Note: the PDK is modified. The flow below ran on ASAP7 with modified .lib files, in which the cells' delays, pin capacitances and power were randomly rescaled. The results are therefore not those of the original ASAP7. The other PDK files (.lef, .gds, wire RC) are unchanged.

File: src/rtl/vga_draw_arbiter.sv
// Round-robin arbiter that hands the VGA pixel port to one of NREQ drawing engines at a time.
// Each grant runs START -> WAIT_DONE -> RELEASE and is bounded by a TIMEOUT-cycle watchdog.
module vga_draw_arbiter #(
    parameter int NREQ    = 4,
    parameter int TIMEOUT = 131072
) (
    input  logic              CLOCK_50,
    input  logic              reset,
    input  logic [NREQ-1:0]   req,
    input  logic [NREQ*9-1:0] eng_x,
    input  logic [NREQ*8-1:0] eng_y,
    input  logic [NREQ*3-1:0] eng_colour,
    input  logic [NREQ-1:0]   eng_plot,
    input  logic [NREQ-1:0]   eng_done,
    output logic [NREQ-1:0]   eng_start,
    output logic [NREQ-1:0]   grant,
    output logic [NREQ-1:0]   ack,
    output logic [8:0]        vga_x,
    output logic [7:0]        vga_y,
    output logic [2:0]        vga_colour,
    output logic              vga_plot,
    output logic              busy,
    output logic              timeout_err
);

    localparam int IW = (NREQ > 1) ? $clog2(NREQ) : 1;
    localparam int CW = (TIMEOUT > 1) ? $clog2(TIMEOUT) : 1;

    typedef enum logic [1:0] {
        S_IDLE,
        S_START,
        S_WAIT_DONE,
        S_RELEASE
    } state_t;

    state_t          r_state;
    state_t          w_state_nxt;
    logic [IW-1:0]   r_owner;
    logic [IW-1:0]   w_owner_nxt;
    logic [IW-1:0]   r_rr_ptr;
    logic [IW-1:0]   w_rr_ptr_nxt;
    logic [CW-1:0]   r_tcnt;
    logic [CW-1:0]   w_tcnt_nxt;
    logic            r_terr;
    logic            w_terr_nxt;
    logic            r_by_done;
    logic            w_by_done_nxt;

    logic [IW-1:0]   w_hi;
    logic            w_hi_vld;
    logic [IW-1:0]   w_lo;
    logic            w_lo_vld;
    logic [IW-1:0]   w_pick;
    logic            w_pick_vld;

    logic [NREQ-1:0] w_owner_oh;
    logic [8:0]      w_sel_x;
    logic [7:0]      w_sel_y;
    logic [2:0]      w_sel_colour;
    logic            w_sel_plot;
    logic            w_sel_done;
    logic            w_in_wait;
    logic            w_granted;

    // Round robin: first requester at or above the pointer, else the lowest requester (wrap).
    always_comb begin
        w_hi     = '0;
        w_hi_vld = 1'b0;
        w_lo     = '0;
        w_lo_vld = 1'b0;
        for (int unsigned i = 0; i < NREQ; i++) begin
            if (!w_hi_vld && req[i] && (IW'(i) >= r_rr_ptr)) begin
                w_hi     = IW'(i);
                w_hi_vld = 1'b1;
            end
            if (!w_lo_vld && req[i]) begin
                w_lo     = IW'(i);
                w_lo_vld = 1'b1;
            end
        end
        w_pick     = w_hi_vld ? w_hi : w_lo;
        w_pick_vld = w_lo_vld;
    end

    always_comb begin
        w_owner_oh   = '0;
        w_sel_x      = '0;
        w_sel_y      = '0;
        w_sel_colour = '0;
        w_sel_plot   = 1'b0;
        w_sel_done   = 1'b0;
        for (int unsigned i = 0; i < NREQ; i++) begin
            if (r_owner == IW'(i)) begin
                w_owner_oh[i] = 1'b1;
                w_sel_x       = eng_x[i*9 +: 9];
                w_sel_y       = eng_y[i*8 +: 8];
                w_sel_colour  = eng_colour[i*3 +: 3];
                w_sel_plot    = eng_plot[i];
                w_sel_done    = eng_done[i];
            end
        end
    end

    always_ff @(posedge CLOCK_50 or posedge reset) begin
        if (reset) begin
            r_state   <= S_IDLE;
            r_owner   <= '0;
            r_rr_ptr  <= '0;
            r_tcnt    <= '0;
            r_terr    <= 1'b0;
            r_by_done <= 1'b0;
        end else begin
            r_state   <= w_state_nxt;
            r_owner   <= w_owner_nxt;
            r_rr_ptr  <= w_rr_ptr_nxt;
            r_tcnt    <= w_tcnt_nxt;
            r_terr    <= w_terr_nxt;
            r_by_done <= w_by_done_nxt;
        end
    end

    always_comb begin
        w_state_nxt   = r_state;
        w_owner_nxt   = r_owner;
        w_rr_ptr_nxt  = r_rr_ptr;
        w_tcnt_nxt    = r_tcnt;
        w_terr_nxt    = r_terr;
        w_by_done_nxt = r_by_done;
        case (r_state)
            S_IDLE: begin
                if (w_pick_vld) begin
                    w_owner_nxt = w_pick;
                    w_state_nxt = S_START;
                end
            end
            S_START: begin
                w_tcnt_nxt  = '0;
                w_state_nxt = S_WAIT_DONE;
            end
            S_WAIT_DONE: begin
                // Counter holds the number of WAIT_DONE cycles already spent; done beats timeout.
                if (w_sel_done) begin
                    w_by_done_nxt = 1'b1;
                    w_state_nxt   = S_RELEASE;
                end else if (r_tcnt == CW'(TIMEOUT - 1)) begin
                    w_by_done_nxt = 1'b0;
                    w_terr_nxt    = 1'b1;
                    w_state_nxt   = S_RELEASE;
                end else begin
                    w_tcnt_nxt = r_tcnt + CW'(1);
                end
            end
            S_RELEASE: begin
                w_rr_ptr_nxt  = (r_owner == IW'(NREQ - 1)) ? '0 : r_owner + IW'(1);
                w_by_done_nxt = 1'b0;
                w_state_nxt   = S_IDLE;
            end
            default: begin
                w_state_nxt = S_IDLE;
            end
        endcase
    end

    always_comb begin
        w_in_wait   = (r_state == S_WAIT_DONE);
        w_granted   = (r_state == S_START) || w_in_wait;
        busy        = (r_state != S_IDLE);
        grant       = w_granted ? w_owner_oh : '0;
        eng_start   = w_granted ? w_owner_oh : '0;
        ack         = ((r_state == S_RELEASE) && r_by_done) ? w_owner_oh : '0;
        vga_x       = w_in_wait ? w_sel_x : '0;
        vga_y       = w_in_wait ? w_sel_y : '0;
        vga_colour  = w_in_wait ? w_sel_colour : '0;
        vga_plot    = w_in_wait && w_sel_plot && (w_sel_x < 9'd320) && (w_sel_y < 8'd240);
        timeout_err = r_terr;
    end

endmodule

File: config.mk
export PLATFORM = asap7
export DESIGN_NAME = vga_draw_arbiter
export DESIGN_NICKNAME = d
export VERILOG_FILES = /design/src/rtl/vga_draw_arbiter.sv
export SDC_FILE = /design/constraint.sdc
export NUM_CORES = 1
export LEC_CHECK = 0
export BC_NLDM_LIB_FILES = /design/modified/asap7sc7p5t_AO_RVT_FF_nldm_211120.lib /design/modified/asap7sc7p5t_INVBUF_RVT_FF_nldm_220122.lib /design/modified/asap7sc7p5t_OA_RVT_FF_nldm_211120.lib /design/modified/asap7sc7p5t_SIMPLE_RVT_FF_nldm_211120.lib /design/modified/asap7sc7p5t_SEQ_RVT_FF_nldm_220123.lib
export BUFFER_PORTS_ARGS = -buffer_cell BUFx2_ASAP7_75t_R
export CORE_ASPECT_RATIO = 0.9
export CORE_MARGIN = 1.5
export CORE_UTILIZATION = 40
export CORNER = BC
export DETAILED_ROUTE_END_ITERATION = 8
export PLACE_DENSITY = 0.81
export SYNTH_ARGS = -nofsm -noshare
export SYNTH_HDL_FRONTEND = slang
export SYNTH_SLANG_ARGS = --single-unit
File: constraint.sdc
# times in ps, capacitances in fF
create_clock -name CLOCK_50 -period 690 [get_ports CLOCK_50]
set_input_delay 34.5 -clock CLOCK_50 [delete_from_list [all_inputs] [get_ports CLOCK_50]]
set_output_delay 34.5 -clock CLOCK_50 [all_outputs]
set_load 2 [all_outputs]
File: asap7_excerpts/config.mk
# From asap7/config.mk (excerpt)
# The design's config.mk overrides what is set with ?=.
export DONT_USE_CELLS          = *x1p*_ASAP7* *xp*_ASAP7*
export DONT_USE_CELLS          += SDF* ICG*
export MIN_ROUTING_LAYER       ?= M2
export MIN_CLK_ROUTING_LAYER   ?= M4
export MAX_ROUTING_LAYER       ?= M7
File: asap7_excerpts/tech.lef
# From asap7/lef/asap7_tech_1x_201209.lef (excerpt)
LAYER M2
  TYPE ROUTING ;
  DIRECTION HORIZONTAL ;
  WIDTH 0.018 ;
  PITCH 0.045 0.036 ;
END M2
LAYER M3
  TYPE ROUTING ;
  DIRECTION VERTICAL ;
  PITCH 0.036 ;
  WIDTH 0.018 ;
END M3
LAYER M4
  TYPE ROUTING ;
  DIRECTION HORIZONTAL ;
  PITCH 0.048 ;
  WIDTH 0.024 ;
END M4
LAYER M5
  TYPE ROUTING ;
  DIRECTION VERTICAL ;
  PITCH 0.048 ;
  WIDTH 0.024 ;
END M5
LAYER M6
  TYPE ROUTING ;
  DIRECTION HORIZONTAL ;
  PITCH 0.064 ;
  WIDTH 0.032 ;
END M6
LAYER M7
  TYPE ROUTING ;
  DIRECTION VERTICAL ;
  PITCH 0.064 ;
  WIDTH 0.032 ;
  TYPE ROUTING ;
  DIRECTION VERTICAL ;
END M7
# From asap7/lef/asap7sc7p5t_28_R_1x_220121a.lef (excerpt)
SITE asap7sc7p5t
  CLASS CORE ;
  SIZE 0.054 BY 0.270 ;
END asap7sc7p5t
File: asap7_excerpts/setRC.tcl
# From asap7/setRC.tcl (excerpt)
# kohm/um and fF/um, for estimates until the routed wires are extracted.
set_layer_rc -layer M2 -resistance 4.62311E-02 -capacitance 1.84542E-01
set_layer_rc -layer M3 -resistance 3.63251E-02 -capacitance 1.53955E-01
set_layer_rc -layer M4 -resistance 2.03083E-02 -capacitance 1.89434E-01
set_layer_rc -layer M5 -resistance 1.93005E-02 -capacitance 1.71593E-01
set_layer_rc -layer M6 -resistance 1.18619E-02 -capacitance 1.76146E-01
set_layer_rc -layer M7 -resistance 1.25311E-02 -capacitance 1.47030E-01
set_wire_rc -signal -resistance 3.23151E-02 -capacitance 1.73323E-01
set_wire_rc -clock -resistance 5.13971E-02 -capacitance 1.44549E-01
File: asap7_excerpts/modified/cells.lib
/* modified .lib (not the original values) */
/* An excerpt, not the whole library; the values are the modified ones that the flow read. Cells:
   for some kinds of gate, the type with the most instances after synthesis of run 1. It also covers
   part of the worst setup path after layout of run 1. Some of that path's arcs have their delay
   table, with only the index points near the path's slews and loads. Where several tables fit an
   arc's edges, the slowest sets its delay; tables that set no delay on this path are left out. The
   other tables are samples, cut to their first index points. Units and nominal conditions, the same
   in each file, are given once. Everything else is left out. */
/* /design/modified/asap7sc7p5t_AO_RVT_FF_nldm_211120.lib (modified) */
library (asap7sc7p5t_AO_RVT_FF_nldm_211120) {
  delay_model : table_lookup;
  capacitive_load_unit (1,ff);
  leakage_power_unit : "1pW";
  time_unit : "1ps";
  voltage_unit : "1V";
  nom_voltage : 0.77;
  lu_table_template (delay_template_7x7_x1) {
    variable_1 : input_net_transition;
    variable_2 : total_output_net_capacitance;
  }
  cell (AO211x2_ASAP7_75t_R) {
    area : 0.23328;
    pin (Y) {
      direction : output;
      function : "(A1 * A2) + (B) + (C)";
      timing () {
        related_pin : "A1";
        timing_sense : positive_unate;
        timing_type : combinational;
        cell_rise (delay_template_7x7_x1) {
          index_1 ("160, 320");
          index_2 ("1.44, 2.88, 5.76");
          values ( \
            "45.6596, 48.4764, 52.963", \
            "59.9352, 63.0876, 67.8556" \
          );
        }
      }
    }
    pin (A1) {
      direction : input;
      capacitance : 0.98905;
    }
    pin (A2) {
      direction : input;
      capacitance : 0.937217;
    }
    pin (B) {
      direction : input;
      capacitance : 0.894746;
    }
    pin (C) {
      direction : input;
      capacitance : 0.934624;
    }
  }
  cell (AO21x1_ASAP7_75t_R) {
    area : 0.08748;
    leakage_power () {
      value : 50.8494;
    }
    pin (Y) {
      direction : output;
      function : "(A1 * A2) + (B)";
    }
    pin (A1) {
      direction : input;
      capacitance : 0.613808;
    }
    pin (A2) {
      direction : input;
      capacitance : 0.627831;
    }
    pin (B) {
      direction : input;
      capacitance : 0.628118;
    }
  }
  cell (AO221x1_ASAP7_75t_R) {
    area : 0.1458;
    pin (Y) {
      direction : output;
      function : "(A1 * A2) + (B1 * B2) + (C)";
      timing () {
        related_pin : "A1";
        timing_sense : positive_unate;
        timing_type : combinational;
        when : "(A2 * !B1 * !B2 * !C)";
        cell_rise (delay_template_7x7_x1) {
          index_1 ("10, 20, 40");
          index_2 ("23.04, 46.08");
          values ( \
            "77.6327, 134.982", \
            "80.4913, 137.842", \
            "85.4611, 142.824" \
          );
        }
      }
    }
    pin (A1) {
      direction : input;
      capacitance : 0.519154;
    }
    pin (A2) {
      direction : input;
      capacitance : 0.48531;
    }
    pin (B1) {
      direction : input;
      capacitance : 0.564731;
    }
    pin (B2) {
      direction : input;
      capacitance : 0.53221;
    }
    pin (C) {
      direction : input;
      capacitance : 0.529068;
    }
  }
}
/* /design/modified/asap7sc7p5t_INVBUF_RVT_FF_nldm_220122.lib (modified) */
library (asap7sc7p5t_INVBUF_RVT_FF_nldm_211120) {
  lu_table_template (delay_template_7x7_x1) {
    variable_1 : input_net_transition;
    variable_2 : total_output_net_capacitance;
  }
  cell (BUFx2_ASAP7_75t_R) {
    area : 0.0729;
    leakage_power () {
      value : 62.6246;
    }
    pin (Y) {
      direction : output;
      function : "A";
      timing () {
        related_pin : "A";
        timing_sense : positive_unate;
        timing_type : combinational;
        cell_rise (delay_template_7x7_x1) {
          index_1 ("5, 10, 20");
          index_2 ("1.44, 2.88, 5.76");
          values ( \
            "11.5497, 13.6312, 17.3222", \
            "12.9375, 15.0137, 18.7069", \
            "15.3969, 17.4602, 21.1441" \
          );
        }
      }
    }
    pin (A) {
      direction : input;
      capacitance : 0.542419;
    }
  }
  cell (INVx1_ASAP7_75t_R) {
    area : 0.04374;
    leakage_power () {
      value : 14.025;
    }
    pin (Y) {
      direction : output;
      function : "!A";
      timing () {
        related_pin : "A";
        timing_sense : negative_unate;
        timing_type : combinational;
        cell_rise (delay_template_7x7_x1) {
          index_1 ("20, 40, 80, 160");
          index_2 ("23.04, 46.08");
          values ( \
            "66.6906, 125.185", \
            "73.761, 131.93", \
            "87.2627, 145.389", \
            "114.088, 173.532" \
          );
        }
      }
    }
    pin (A) {
      direction : input;
      capacitance : 0.711065;
    }
  }
}
/* /design/modified/asap7sc7p5t_OA_RVT_FF_nldm_211120.lib (modified) */
library (asap7sc7p5t_OA_RVT_FF_nldm_211120) {
  lu_table_template (delay_template_7x7_x1) {
    variable_1 : input_net_transition;
    variable_2 : total_output_net_capacitance;
  }
  power_lut_template (power_template_7x7_x1) {
    variable_1 : input_transition_time;
    variable_2 : total_output_net_capacitance;
  }
  cell (OA211x2_ASAP7_75t_R) {
    area : 0.11664;
    leakage_power () {
      value : 46.1454;
    }
    pin (Y) {
      direction : output;
      function : "(A1 * B * C) + (A2 * B * C)";
      timing () {
        related_pin : "A1";
        timing_sense : positive_unate;
        timing_type : combinational;
        cell_rise (delay_template_7x7_x1) {
          index_1 ("40, 80, 160");
          index_2 ("1.44, 2.88");
          values ( \
            "25.7613, 28.4258", \
            "31.2472, 33.9184", \
            "38.1231, 40.9721" \
          );
        }
      }
      internal_power () {
        related_pin : "C";
        when : "(!A1 * A2 * B)";
        rise_power (power_template_7x7_x1) {
          index_1 ("5, 10");
          index_2 ("1.44, 2.88, 5.76");
          values ( \
            "0.212846, 0.218411, 0.226975", \
            "0.210873, 0.216249, 0.224887" \
          );
        }
      }
    }
    pin (A1) {
      direction : input;
      capacitance : 0.735986;
    }
    pin (A2) {
      direction : input;
      capacitance : 0.77577;
    }
    pin (B) {
      direction : input;
      capacitance : 0.594343;
    }
    pin (C) {
      direction : input;
      capacitance : 0.608275;
    }
  }
}
/* /design/modified/asap7sc7p5t_SIMPLE_RVT_FF_nldm_211120.lib (modified) */
library (asap7sc7p5t_SIMPLE_RVT_FF_nldm_250407) {
  lu_table_template (delay_template_7x7) {
    variable_1 : input_net_transition;
    variable_2 : total_output_net_capacitance;
  }
  power_lut_template (power_template_7x7) {
    variable_1 : input_transition_time;
    variable_2 : total_output_net_capacitance;
  }
  cell (AND2x2_ASAP7_75t_R) {
    area : 0.08748;
    cell_leakage_power : 59.4032;
    leakage_power () {
      value : 59.4032;
    }
    pin (Y) {
      direction : output;
      function : "(A * B)";
      timing () {
        related_pin : "A";
        timing_sense : positive_unate;
        timing_type : combinational;
        cell_rise (delay_template_7x7) {
          index_1 ("5, 10");
          index_2 ("1.44, 2.88");
          values ( \
            "13.3404, 15.6247", \
            "14.2309, 16.513" \
          );
        }
      }
      internal_power () {
        related_pin : "B";
        rise_power (power_template_7x7) {
          index_1 ("5, 10, 20");
          index_2 ("1.44, 2.88");
          values ( \
            "0.820013, 0.847396", \
            "0.807614, 0.831549", \
            "0.792009, 0.806814" \
          );
        }
      }
    }
    pin (A) {
      direction : input;
      capacitance : 0.723875;
    }
    pin (B) {
      direction : input;
      capacitance : 0.738574;
    }
  }
  cell (NAND2x1_ASAP7_75t_R) {
    area : 0.08748;
    cell_leakage_power : 27.7487;
    leakage_power () {
      value : 27.7487;
    }
    pin (Y) {
      direction : output;
      function : "(!A) + (!B)";
      timing () {
        related_pin : "A";
        timing_sense : negative_unate;
        timing_type : combinational;
        cell_rise (delay_template_7x7) {
          index_1 ("5, 10");
          index_2 ("0.72, 1.44, 2.88");
          values ( \
            "8.37534, 10.5378, 14.7412", \
            "10.1455, 12.3209, 16.5529" \
          );
        }
      }
    }
    pin (A) {
      direction : input;
      capacitance : 1.49978;
    }
    pin (B) {
      direction : input;
      capacitance : 1.50196;
    }
  }
  cell (NOR2x1_ASAP7_75t_R) {
    area : 0.08748;
    cell_leakage_power : 31.6523;
    leakage_power () {
      value : 31.6523;
    }
    pin (Y) {
      direction : output;
      function : "(!A * !B)";
      timing () {
        related_pin : "A";
        timing_sense : negative_unate;
        timing_type : combinational;
        cell_rise (delay_template_7x7) {
          index_1 ("5, 10");
          index_2 ("0.72, 1.44");
          values ( \
            "6.79579, 8.68784", \
            "8.01646, 9.9689" \
          );
        }
      }
    }
    pin (A) {
      direction : input;
      capacitance : 1.28554;
    }
    pin (B) {
      direction : input;
      capacitance : 1.30294;
    }
  }
  cell (OR2x2_ASAP7_75t_R) {
    area : 0.08748;
    cell_leakage_power : 42.7196;
    leakage_power () {
      value : 42.7196;
    }
    pin (Y) {
      direction : output;
      function : "(A) + (B)";
      timing () {
        related_pin : "A";
        timing_sense : positive_unate;
        timing_type : combinational;
        cell_rise (delay_template_7x7) {
          index_1 ("10, 20, 40");
          index_2 ("1.44, 2.88, 5.76");
          values ( \
            "19.1717, 22.0143, 27.0476", \
            "22.7309, 25.5734, 30.5934", \
            "27.8884, 30.7871, 35.8753" \
          );
        }
      }
    }
    pin (A) {
      direction : input;
      capacitance : 0.665978;
    }
    pin (B) {
      direction : input;
      capacitance : 0.663569;
    }
  }
  cell (TIEHIx1_ASAP7_75t_R) {
    area : 0.04374;
    cell_leakage_power : 0.683228;
    leakage_power () {
      value : 0.683228;
    }
    pin (H) {
      direction : output;
      function : "1";
    }
  }
  cell (XOR2x2_ASAP7_75t_R) {
    area : 0.16038;
    cell_leakage_power : 74.1284;
    leakage_power () {
      value : 74.1284;
    }
    pin (Y) {
      direction : output;
      function : "(A * !B) + (!A * B)";
      timing () {
        related_pin : "A";
        timing_sense : non_unate;
        timing_type : combinational;
        cell_rise (delay_template_7x7) {
          index_1 ("5, 10, 20");
          index_2 ("1.44, 2.88, 5.76");
          values ( \
            "17.3685, 19.3123, 22.6213", \
            "18.4717, 20.4187, 23.727", \
            "20.3905, 22.339, 25.6494" \
          );
        }
      }
    }
    pin (A) {
      direction : input;
      capacitance : 1.12528;
    }
    pin (B) {
      direction : input;
      capacitance : 1.22237;
    }
  }
}
/* /design/modified/asap7sc7p5t_SEQ_RVT_FF_nldm_220123.lib (modified) */
library (asap7sc7p5t_SEQ_RVT_FF_nldm_220123) {
  lu_table_template (delay_template_7x7) {
    variable_1 : input_net_transition;
    variable_2 : total_output_net_capacitance;
  }
  power_lut_template (passive_power_template_7x1) {
    variable_1 : input_transition_time;
  }
  cell (DFFASRHQNx1_ASAP7_75t_R) {
    area : 0.37908;
    leakage_power () {
      value : 95.3355;
    }
    pin (QN) {
      direction : output;
      function : "IQN";
      timing () {
        related_pin : "CLK";
        timing_sense : non_unate;
        timing_type : rising_edge;
        cell_fall (delay_template_7x7) {
          index_1 ("10, 20, 40");
          index_2 ("1.44, 2.88, 5.76");
          values ( \
            "44.9164, 51.6751, 61.9796", \
            "47.9081, 54.676, 64.9811", \
            "52.3451, 59.1033, 69.4167" \
          );
        }
      }
    }
    pin (CLK) {
      direction : input;
      capacitance : 0.513215;
      internal_power () {
        when : "(!D * !RESETN * !SETN * !QN)";
        rise_power (passive_power_template_7x1) {
          index_1 ("5, 10");
          values ( \
            "0.30774, 0.303287" \
          );
        }
      }
    }
    pin (D) {
      direction : input;
      capacitance : 0.635898;
    }
    pin (RESETN) {
      direction : input;
      capacitance : 0.818967;
    }
    pin (SETN) {
      direction : input;
      capacitance : 1.18775;
    }
    ff (IQN,IQNN) {
      clear : "!SETN";
      clocked_on : "CLK";
      next_state : "!D";
      preset : "!RESETN";
    }
  }
}
(results with the modified .lib)
* Word-level counts from Yosys, hierarchy flattened *
Index checks and enable logic that the tools add are counted.

word-level totals
  register bits after elaboration = 25
  input bits = 94
  output and inout port bits = 35
  word-level logic and storage cells = 110

operators by class
  add/subtract/negate cells = 2
  $lt $le $gt $ge = 5
  equal/unequal tests = 11
  multiplexer cells = 55
  bitwise logic cells = 1
  reduce and logical (&&, ||, !) cells = 30

operators by type and width
  operator                                                           count
  two-way mux 9 bit                                                  5
  two-way mux 8 bit                                                  5
  two-way mux 17 bit                                                 2
  case mux 17 bit (2 select lines)                                   1
  two-way mux 1 bit                                                  24
  two-way mux 2 bit                                                  9
  adder 17 x 1 -> 17 bit (second input constant)                     1
  == test 17 bit (second input constant)                             1
  two-way mux 3 bit                                                  5
  logical AND 1 bit                                                  13
  less-than comparator 9 bit (second input constant)                 1
  == test 2 bit (second input constant)                              4
  less-than comparator 8 bit (second input constant)                 1
  two-way mux 4 bit                                                  2
  case mux 2 bit (4 select lines)                                    1
  zero test 1 bit                                                    6
  inequality test 2 bit (second input constant)                      3
  AND reduction 2 bit                                                3
  AND reduction 3 bit                                                2
  nonzero test 2 bit                                                 3
  == test 2 x 1 -> 1 bit (second input constant)                     2
  greater-or-equal comparator 1 x 2 -> 1 bit (first input constant)  2
  zero test 2 bit                                                    2
  inequality test 3 x 2 -> 1 bit (second input constant)             1
  5 further kinds                                                    5

* Longest topological paths before layout *
Gate-level depths: netlist of run 1.

  depth after elaboration = 15
  gate-level depth with buffers = 9
  gate-level depth less buffers = 5

* Least setup slack after synthesis of run 1 *
No wires, ideal clock.

  kind = reg2reg
  start = register r_tcnt[8]
  end = register r_tcnt[13]
  setup time = 15.6 ps
  data arrival time = 221.8 ps
  required time = 674.4 ps
  slack = 452.5 ps
  stages on the path, launching flop included = 6
  buffers on the path = 0
  clock period less this slack = 237.5 ps
  cell sequence = DFFASRHQNx1 -> OR5x1 -> OR3x2 -> OR5x1 -> AOI21x1 -> OR3x2

between the ends
  cells in the longest elaborated chain, start to end = 4
  elaborated cells between the ends (all ways) = 7
  those cells by class = add/sub: 1; eq/ne: 2; mux: 3; reduce/logical: 1

ends and longest elaborated chain
  element                           RTL line  text
  start, declared                   42        logic [CW-1:0] r_tcnt;
  start signal, assigned            116       r_tcnt <= w_tcnt_nxt;
  adder 17 x 1 -> 17 bit            150       w_tcnt_nxt = r_tcnt + CW'(1);
  two-way mux 17 bit                145       end else if (r_tcnt == CW'(TIMEOUT - 1)) begin
  two-way mux 17 bit                142       if (w_sel_done) begin
  case mux 17 bit (2 select lines)  129       case (r_state)

Several ways; a longest one is shown, not always the timed one. The select of a mux whose other input is x is not followed.
A chain may end at the register's enable or synchronous reset.

* Worst setup path after layout of run 1 *
  start = register r_owner[1]
  end = register r_tcnt[12]

between the ends
  cells in the longest elaborated chain, start to end = 7
  elaborated cells between the ends (all ways) = 10
  those cells by class = eq/ne: 4; mux: 4; reduce/logical: 2

ends and longest elaborated chain
  element                                     RTL line  text
  start, declared                             38        logic [IW-1:0] r_owner;
  start signal, assigned                      114       r_owner <= w_owner_nxt;
  zero test 2 bit                             93        if (r_owner == IW'(i)) begin
  two-way mux 1 bit (3 in series)             93
  two-way mux 1 bit (*)                       93
  inequality test 2 bit (no source line) (*)  -
  AND reduction 3 bit (no source line) (*)    -

Mark *: on every way between the ends. The rest lies on a longest branch, timed or not.

* Use of the excerpt's cells after synthesis of run 1 *
cells by type
  cell                           count  total area (um^2)
  INVx1                          41     1.793
  AND2x2                         40     3.499
  AO21x1                         39     3.412
  OA211x2                        31     3.616
  BUFx2                          27     1.968
  DFFASRHQNx1                    25     9.477
  NAND2x1                        25     2.187
  OR2x2                          18     1.575
  NOR2x1                         13     1.137
  AO211x2                        2      0.467
  AO221x1                        2      0.292
  XOR2x2                         1      0.160
  TIEHIx1                        1      0.044
  types not in the excerpt (20)  91     10.060
  total                          356    39.687

* Slew, load and delay along the final worst setup path of run 1 *
With extracted wires. A load is pins plus wire; the timer also models wire resistance, so a delay can differ from the table's value at that load.

start of the path
  kind = reg2reg
  launch clock arrival = 33.6 ps

arc by arc
  cell         arc        transitions   input wire delay (ps)  input transition (ps)  load capacitance (fF)  arc delay (ps)
  DFFASRHQNx1  CLK to QN  rise to fall  0.0                    29.0                   5.01                   64.1
  INVx1        A to Y     fall to rise  0.4                    41.7                   26.32                  78.5
  AO211x2      A1 to Y    rise to rise  8.2                    166.3                  2.88                   49.0
  AO221x1      A1 to Y    rise to rise  0.2                    15.5                   24.19                  76.8
  OA211x2      A1 to Y    rise to rise  11.2                   153.5                  0.77                   36.2
  OR2x2        A to Y     rise to rise  0.1                    10.7                   0.72                   18.0

at the end point
  data arrival time = 376.3 ps
  required time = 710.4 ps
  slack = 334.1 ps

(results with the modified .lib)
==> impl_results.md, run 1 <==
* Clock Path Buffers at 2
* Final Non-Filler Cells at 547
* Vias in the first global route at 3466
* Post-Synthesis Cells at 356
* Routed length per instance at 1.89 um
* Unrepaired setup endpoints after global routing: no
* R2R cell count at 5
* Path type of the worst setup path: reg -> reg
* Placed cell areas at 49.4 um2
* TritonRoute pass-1 iters at 3
* Sequential area share after synthesis at 23.9%
* Row count at 34
* Post-synth top area share at 23.9%
* Final Cell Area at 49.7 um2
* ANT cells at 0
* Power per standard cell area at 10700 mW/mm2
* Leading area contributor after synthesis: DFFASRHQNx1
* CP Data Arrival Time at 376 ps
* IO Port Bufs at 128
* Post-DP HPWL at 848 um
* Fraction of layout cells with a size suffix above 1 at 50.3%
* DR vias at 3594
* Post-synth cell types at 33
* Final period utilization at 51.6%
* CTS tree: built
* Worst setup SP type: flop
* MaxCap Viol Count at 0
* CTS H-tree depth at 1
* Post-Syn Area at 39.7 um2
* Reg2Reg Capture Point: r_tcnt[12]
* Yosys warning total at 1
* M4 Wirelength at 212 um
* Max Transition Viols Final at 0
* Most used flip-flop cell after synthesis: DFFASRHQNx1
* Pin count of the biggest net entering global routing at 65
* Die area at 168 um2
* DIE WIDTH at 13.5 um
* Fin. Hold Viols at 0
* Seq cells post-synth at 25
* Worst Setup EP: r_tcnt[12]
* Max Clock Skew at 3.65 ps
* DRC viols at 0
* Setup-failing EPs final at 0
* Worst setup margin at 334 ps
* Die Span Y at 12.4 um
* R2r setup slk at 334 ps
* First-pass GRT wire length at 1620 um
* Post-CTS Setup Bufs at 0
* CTS Hold Buffers Added at 0
* Final GP Congestion at 0.573
* FMAX at 2810 MHz
* Worst Tran Pin Value at 169 ps
* Synth Area per Inst at 0.111 um2
* Post-synth top cells: INVx1 (41), AND2x2 (40), AO21x1 (39), OA211x2 (31), BUFx2 (27)
* Worst slew margin at 47.3%
* # clock sinks at 25
* Post-place setup slack at 351 ps
* Routed Antenna Nets at 0
* Synth-to-Final Area Change at 25.3%
* Max FO, Critical Path at 33
* Number of buffers created by CTS at 3
* I/O pin total at 129
* Initial Util at 41.3%
* Nets at 574
* Setup_tns at 0 ps
* Routed wire length at 1030 um
* Congestion Overflow GR at 0
* DP Cell Count at 543
* Worst-path clk slew at 29 ps
* Leakage at 0.0156 uW
* PostCTS Resize Cnt at 0
* Root Driver: BUFx2
* Min Hold Slack at 25.2 ps
* Worst VDD drop at 0.00414 V
* Most frequent cell after synthesis: INVx1
* First DRT Iteration DRCs at 95
* Post-synth ARST share at 100%
* Worst R2R Start: r_owner[1]
* Total Routing Usage GR at 7.34%
* Outcome: completed
* Core Footprint at 96.2 um2
* DR WL M3 at 455 um
* Dominant cells by area after synthesis: DFFASRHQNx1 (24%), OA211x2 (9.1%), AND2x2 (8.8%)
* Vias per inst at 6.57
* Hold Crit Class: in -> reg
* Routed length on M2 at 324 um
* CP Capture Type: flop
* CP Launch Point: r_owner[1]
* Worst skew pair latency at 34 ps
* Worst Path Required at 710 ps
* Crit path time final at 356 ps
## through the flow
stage               utilization, %  power [uW]
detailed placement            51.4         506
floorplan                        -         451
global route                  51.7         553
finish                        51.7         533
global placement              51.4         502
CTS                           51.7         533
## cell usage in the layout, fill, tap and decap left out, drive strengths merged, types with 7 or more instances in the layout
master     count
BUF          134
INV           41
AND2          40
AO21          39
OA211         31
NAND2         25
DFFASRHQN     25
TIEHI         25
OR2           18
AND3          16
NOR2          13
OR3           13
OAI21         11
OA21           9
OR4            7
AOI21          7
## cells by family after synthesis
group                     after synthesis  synth area share (%)
and+or+nand+nor                       140                  32.4
AOI/OAI and AO/OA                     113                  31.7
buffers and inverters                  76                  11.5
DFF                                    25                  23.9
xor gates and xnor gates                1                 0.404
other                                   1                 0.110
## flip-flops by register name, indices dropped and copies added (netlist names)
signal       flops
r_by_done        1
r_owner          2
r_rr_ptr         2
r_state          2
r_tcnt          17
timeout_err      1
## worst min-delay path by stage
stage | start | to | cells after the start
2_1_floorplan | timeout_err | timeout_err | 1
3_3_place_gp | timeout_err | timeout_err | 1
3_5_place_dp | timeout_err | timeout_err | 1
4_1_cts | req[3] | r_owner[1] | 4
5_1_grt | req[3] | r_owner[1] | 4
6_report | req[3] | r_owner[1] | 4
## per-layer routing
metal | part of all wire, % | global-route usage (%)
M4 | 21 | 7.64
M7 | 0 | 0
M3 | 44 | 13.7
M5 | 3.9 | 1.70
M2 | 31 | 13.2
M6 | 0 | 0
## layout make-up
type / count / area, um2
multi-input combinational: 254 / 25.6
sequential: 25 / 9.48
timing repair buffer: 130 / 9.51
tap: 68 / 1.98
clock buffer: 4 / 0.292
inverter: 41 / 1.79
tie: 25 / 1.09
fill: 516 / 46.4
## worst max-delay path, cell delays in order (launching register included)
cell         delay [ps]
DFFASRHQNx1          64
INVx1                78
AO211x2              49
AO221x1              77
OA211x2              36
OR2x2                18
## power by group
part / internal [uW] / leakage (uW) / switching [uW]
Combinational: 223 / 0.0142 / 208
Clock: 10.5 / 0.000125 / 16.6
Sequential: 53.5 / 0.00134 / 21.6
Total: 287 / 0.0156 / 246
(Power assumes the default switching activity.)
==> run 2: changes to the inputs <==
Clock period 690 ps to 330 ps, I/O delays scaled along.
(results with the modified .lib)
==> run 2 against run 1 <==
Effect of this change: final cell count up 1.1%; flip-flop and latch count unchanged; worst setup slack worse by 290 ps; largest cell class unchanged; first-iteration DRC count down 6.3%; combinational power up 110%; power up 110%; routed wire length down 0.29%; clock-buffer cell count unchanged; via count up 1.2%; core utilization up 0.61 points.
==> impl_results.md, run 2 (synthesis results as in run 1) <==
* Outcome: completed
* Routed length per instance at 1.86 um
* Fraction of layout cells with a size suffix above 1 at 50.9%
* Clock Path Buffers at 2
* Root Driver: BUFx2
* Number of buffers created by CTS at 3
* Post-DP HPWL at 858 um
* Worst VDD drop at 0.00465 V
* Core Footprint at 96.2 um2
* Initial Util at 41.3%
* Leading cell type in the layout, fill and taps excluded: BUFx2
* CP Data Arrival Time at 310 ps
* Worst skew pair latency at 34 ps
* Worst slew margin at 53.1%
* Final GP Congestion at 0.597
* Nets at 580
* Routed length on M2 at 314 um
* Commonest non-fill, non-tap cells in the layout: BUFx2 (132), INVx1 (41), AND2x2 (40)
* DIE WIDTH at 13.5 um
* CP Capture Type: flop
* Min Hold Slack at 6.55 ps
* Final period utilization at 87.5%
* Pin count of the biggest net entering global routing at 35
* FMAX at 3460 MHz
* DRC viols at 0
* Fin. Hold Viols at 0
* First-pass GRT wire length at 1640 um
* Path type of the worst setup path: reg -> reg
* Power per standard cell area at 22400 mW/mm2
* IO Port Bufs at 128
* Total Routing Usage GR at 7.48%
* Setup-failing EPs final at 0
* Leakage at 0.0161 uW
* Unrepaired setup endpoints after global routing: no
* Die Span Y at 12.4 um
* Max FO, Critical Path at 16
* Row count at 34
* MaxCap Viol Count at 0
* Max Clock Skew at 3.19 ps
* First DRT Iteration DRCs at 89
* Congestion Overflow GR at 0
* Hold Crit Class: in -> reg
* CTS Hold Buffers Added at 0
* DR WL M3 at 454 um
* CTS tree: built
* DR vias at 3637
* I/O pin total at 129
* Worst Path Required at 351 ps
* ANT cells at 0
* Crit path time final at 289 ps
* Synth-to-Final Area Change at 26.8%
* Vias per inst at 6.58
* Worst-path clk slew at 28 ps
* DP Cell Count at 549
* TritonRoute pass-1 iters at 4
* Worst setup SP type: flop
* Largest Register: r_tcnt
* Routed Antenna Nets at 0
* # clock sinks at 25
* PostCTS Resize Cnt at 0
* Routed wire length at 1030 um
* Setup_tns at 0 ps
* Die area at 168 um2
* Final Non-Filler Cells at 553
* M4 Wirelength at 215 um
* CTS H-tree depth at 1
* Vias in the first global route at 3488
* Max reg flops at 17
* Max Transition Viols Final at 0
* Post-CTS Setup Bufs at 0
* Worst Tran Pin Value at 150 ps
run 2: stage by stage:
| stage | power (uW) | cell area [um2] | setup slack [ps] | utilization [%] |
|---|---|---|---|---|
| after floorplan | 943 | 40.7 | 92.5 | - |
| after global placement | 1060 | 50.0 | 52.5 | 52.0 |
| after detailed placement | 1070 | 50.0 | 45.4 | 52.0 |
| after CTS | 1130 | 50.3 | 41.6 | 52.3 |
| after global routing | 1170 | 50.3 | 35.2 | 52.3 |
| final | 1130 | 50.3 | 41.3 | 52.3 |
run 2: critical path, stage by stage, from the launching register on:
cell and delay [ps]:
DFFASRHQNx1 68, OR4x1 71, NOR3x2 27, AO221x1 45, BUFx6f 24, OA211x2 21, OR2x2 17
run 2: final timing paths:
check | startpoint | end | slack [ps] | cells after the start
max reg2reg | r_tcnt[0] | r_tcnt[12] | 41 | 6
min reg2reg | timeout_err | timeout_err | 41 | 1
min | req[3] | r_owner[1] | 7 | 4
min in group asynchronous | reset | r_tcnt[3] | 14 | 2
max | r_tcnt[0] | r_tcnt[12] | 41 | 6
max in group asynchronous | reset | r_tcnt[8] | 293 | 2
run 2: power by group:
group | switching, uW | total (uW) | internal [uW] | leakage (uW)
Clock | 34.4 | 56.5 | 22.1 | 0.000125
Sequential | 45.9 | 158 | 112 | 0.00134
Combinational | 438 | 911 | 474 | 0.0147
run 2: layout make-up:
type | count | area (um2)
clock buffers | 4 | 0.292
fillers | 497 | 45.9
inverters | 41 | 1.79
multi-input cells | 254 | 25.6
flip-flops and latches | 25 | 9.48
well taps | 68 | 1.98
tie cells | 25 | 1.09
repair buffers | 136 | 10.1
run 2: routing by layer:
| metal | vias up | part of all wire [%] | global-route usage (%) |
|---|---|---|---|
| M3 | 285 | 44 | 14.1 |
| M7 | - | 0 | 0 |
| M6 | 0 | 0 | 0 |
| M2 | 1850 | 31 | 13.3 |
| M4 | 53 | 21 | 7.66 |
| M1 | 1449 | - | - |
| M5 | 0 | 4.3 | 1.85 |
==> run 3: changes to the inputs <==
Settings changed: CORE_UTILIZATION 40 to 30, PLACE_DENSITY 0.81 to 0.67.
(results with the modified .lib)
==> run 3 against run 2 <==
Effect of this change: die area up 25%; first-iteration DRC count down 18%; core utilization down 13 points; flip-flop and latch count unchanged; critical endpoint is now grant[1]; final cell count up 1.8%; clock skew down 0.21 ps; sequential power down 4%.
==> impl_results.md, run 3 (synthesis results as in run 1) <==
* Outcome: completed
* Switching Share at 45.9%
* R2R cell count at 6
* WP depth at 5
* Routed Antenna Nets at 0
* Largest Register: r_tcnt
* Worst setup SP type: flop
* I/O pin total at 129
* Number of buffers created by CTS at 3
* Total Routing Usage GR at 5.98%
* Pin count of the biggest net entering global routing at 42
* Crit path max-delay cell type: DFFASRHQNx1
* Row count at 39
* Post-CTS Setup Bufs at 0
* First DRT Iteration DRCs at 73
* DR vias at 3619
* MaxCap Viol Count at 0
* Final period utilization at 87.0%
* Clock Path Buffers at 2
* Final Non-Filler Cells at 563
* Crit-path most repeated cell: NAND2x1
* CP Capture Type: output pin
* Core Footprint at 127 um2
* Root Driver: BUFx4
* IO Port Bufs at 128
* Worst-path clk slew at 19 ps
* Max reg flops at 17
* Post-DP HPWL at 876 um
* Power per standard cell area at 22500 mW/mm2
* FMAX at 3480 MHz
* Routed length per instance at 1.90 um
* CTS Hold Buffers Added at 0
* Fin. Hold Viols at 0
* DP Cell Count at 559
* Filler instances at 677
* Die Span Y at 13.9 um
* Nets at 580
* Int Pwr at 617 uW
* Hold depth at 4
* Worst Tran Pin Value at 158 ps
* CP Data Arrival Time at 271 ps
* DIE WIDTH at 15.1 um
* Worst setup margin at 42.8 ps
* Final Cell Area at 50.7 um2
* DRC viols at 0
* Setup_tns at 0 ps
* Final core utilization at 39.8%
* Leading cell type in the layout, fill and taps excluded: BUFx2
* Post-place setup slack at 49.2 ps
* TritonRoute pass-1 iters at 2
* Worst Path Required at 314 ps
* Initial Util at 31.2%
* Crit path time final at 287 ps
* Worst skew pair latency at 37 ps
* Fraction of layout cells with a size suffix above 1 at 50.9%
* PostCTS Resize Cnt at 0
* Hold Crit Class: in -> reg
* # clock sinks at 25
* Path type of the worst setup path: reg -> out
* ANT cells at 0
* Worst slew margin at 50.6%
* Switch Pwr at 523 uW
* Clk pwr share at 5.9%
* CP Cell Sequence: INVx1 -> NAND2x1 -> NAND2x1 -> AND3x1 -> BUFx2
* Die area at 210 um2
* Commonest non-fill, non-tap cells in the layout: BUFx2 (128), INVx1 (41), AND2x2 (40)
* Reg power frac at 13.2%
* Leakage at 0.0162 uW
* Final GP Congestion at 0.553
* Synth-to-Final Area Change at 27.7%
* Max FO, Critical Path at 15
* CTS H-tree depth at 1
* Congestion Overflow GR at 0
* Max Transition Viols Final at 0
* R2r setup slk at 47 ps
* Top Family by Delay on Critical Path: simple AND/OR/NAND/NOR gates
* Max Clock Skew at 2.98 ps
* Crit path largest cell delay at 78 ps
* Placed cell areas at 50.3 um2
* Unrepaired setup endpoints after global routing: no
* Routed wire length at 1070 um
* Vias per inst at 6.43
* Worst Path Buf+Inv at 2
* Combinational share of power at 80.9%
* First-pass GRT wire length at 1650 um
* Vias in the first global route at 3442
* Setup-failing EPs final at 0
* CTS tree: built
* Worst VDD drop at 0.00526 V
-- run 3: cell count changes in the layout (fill, tap and decap cells not counted), sizes merged --
cell,delta
BUF,-1
INV,+1
-- run 3: worst reg2reg max path, stage by stage (launching register included) --
cell and delay (ps):
DFFASRHQNx1 66, OR4x1 72, NOR3x2 29, AO221x1 40
BUFx6f 25, AO22x1 24, OA21x2 16
-- run 3: worst paths after layout --
path | from | endpoint
max | r_state[0] | grant[1]
min | req[3] | r_owner[1]
max reg2reg | r_tcnt[0] | r_tcnt[1]
min reg2reg | timeout_err | timeout_err
max in group asynchronous | reset | r_tcnt[11]
min in group asynchronous | reset | r_tcnt[3]
-- run 3: metal layers --
metal	track usage, %	wire length, um	vias to the layer above	share of wire, %
M1	-	-	1449	-
M2	11.4	361	1866	34
M3	10.3	443	252	41
M4	6.25	215	52	20
M5	1.84	50	0	4.7
M6	0	0	0	0
M7	0	0	-	0
-- run 3: cell type report --
| class | count | area, um2 | area share [%] |
|---|---|---|---|
| tie cells | 25 | 1.09 | 2.16 |
| well taps | 78 | 2.27 | 4.49 |
| clock inverters | 1 | 0.0583 | 0.115 |
| flip-flops and latches | 25 | 9.48 | 18.7 |
| repair buffers | 136 | 10.1 | 19.9 |
| multi-input cells | 254 | 25.6 | 50.5 |
| inverters | 41 | 1.79 | 3.54 |
| clock buffers | 3 | 0.306 | 0.604 |
-- run 3: power groups by stage --
stage	registers, uW	clock network (uW)	logic, uW
detailed placement	154	0	922
floorplan	133	0	810
finish	151	67.5	922
CTS	151	68.1	924
global placement	153	0	918
global route	154	70.5	958
-- run 3: through the flow --
| step | total power, uW | hold slack [ps] |
|---|---|---|
| 2_1_floorplan | 943 | 31.3 |
| 3_3_place_gp | 1070 | 40.8 |
| 3_5_place_dp | 1080 | 41.3 |
| 4_1_cts | 1140 | 3.78 |
| 5_1_grt | 1180 | 4.14 |
| 6_report | 1140 | 4.84 |
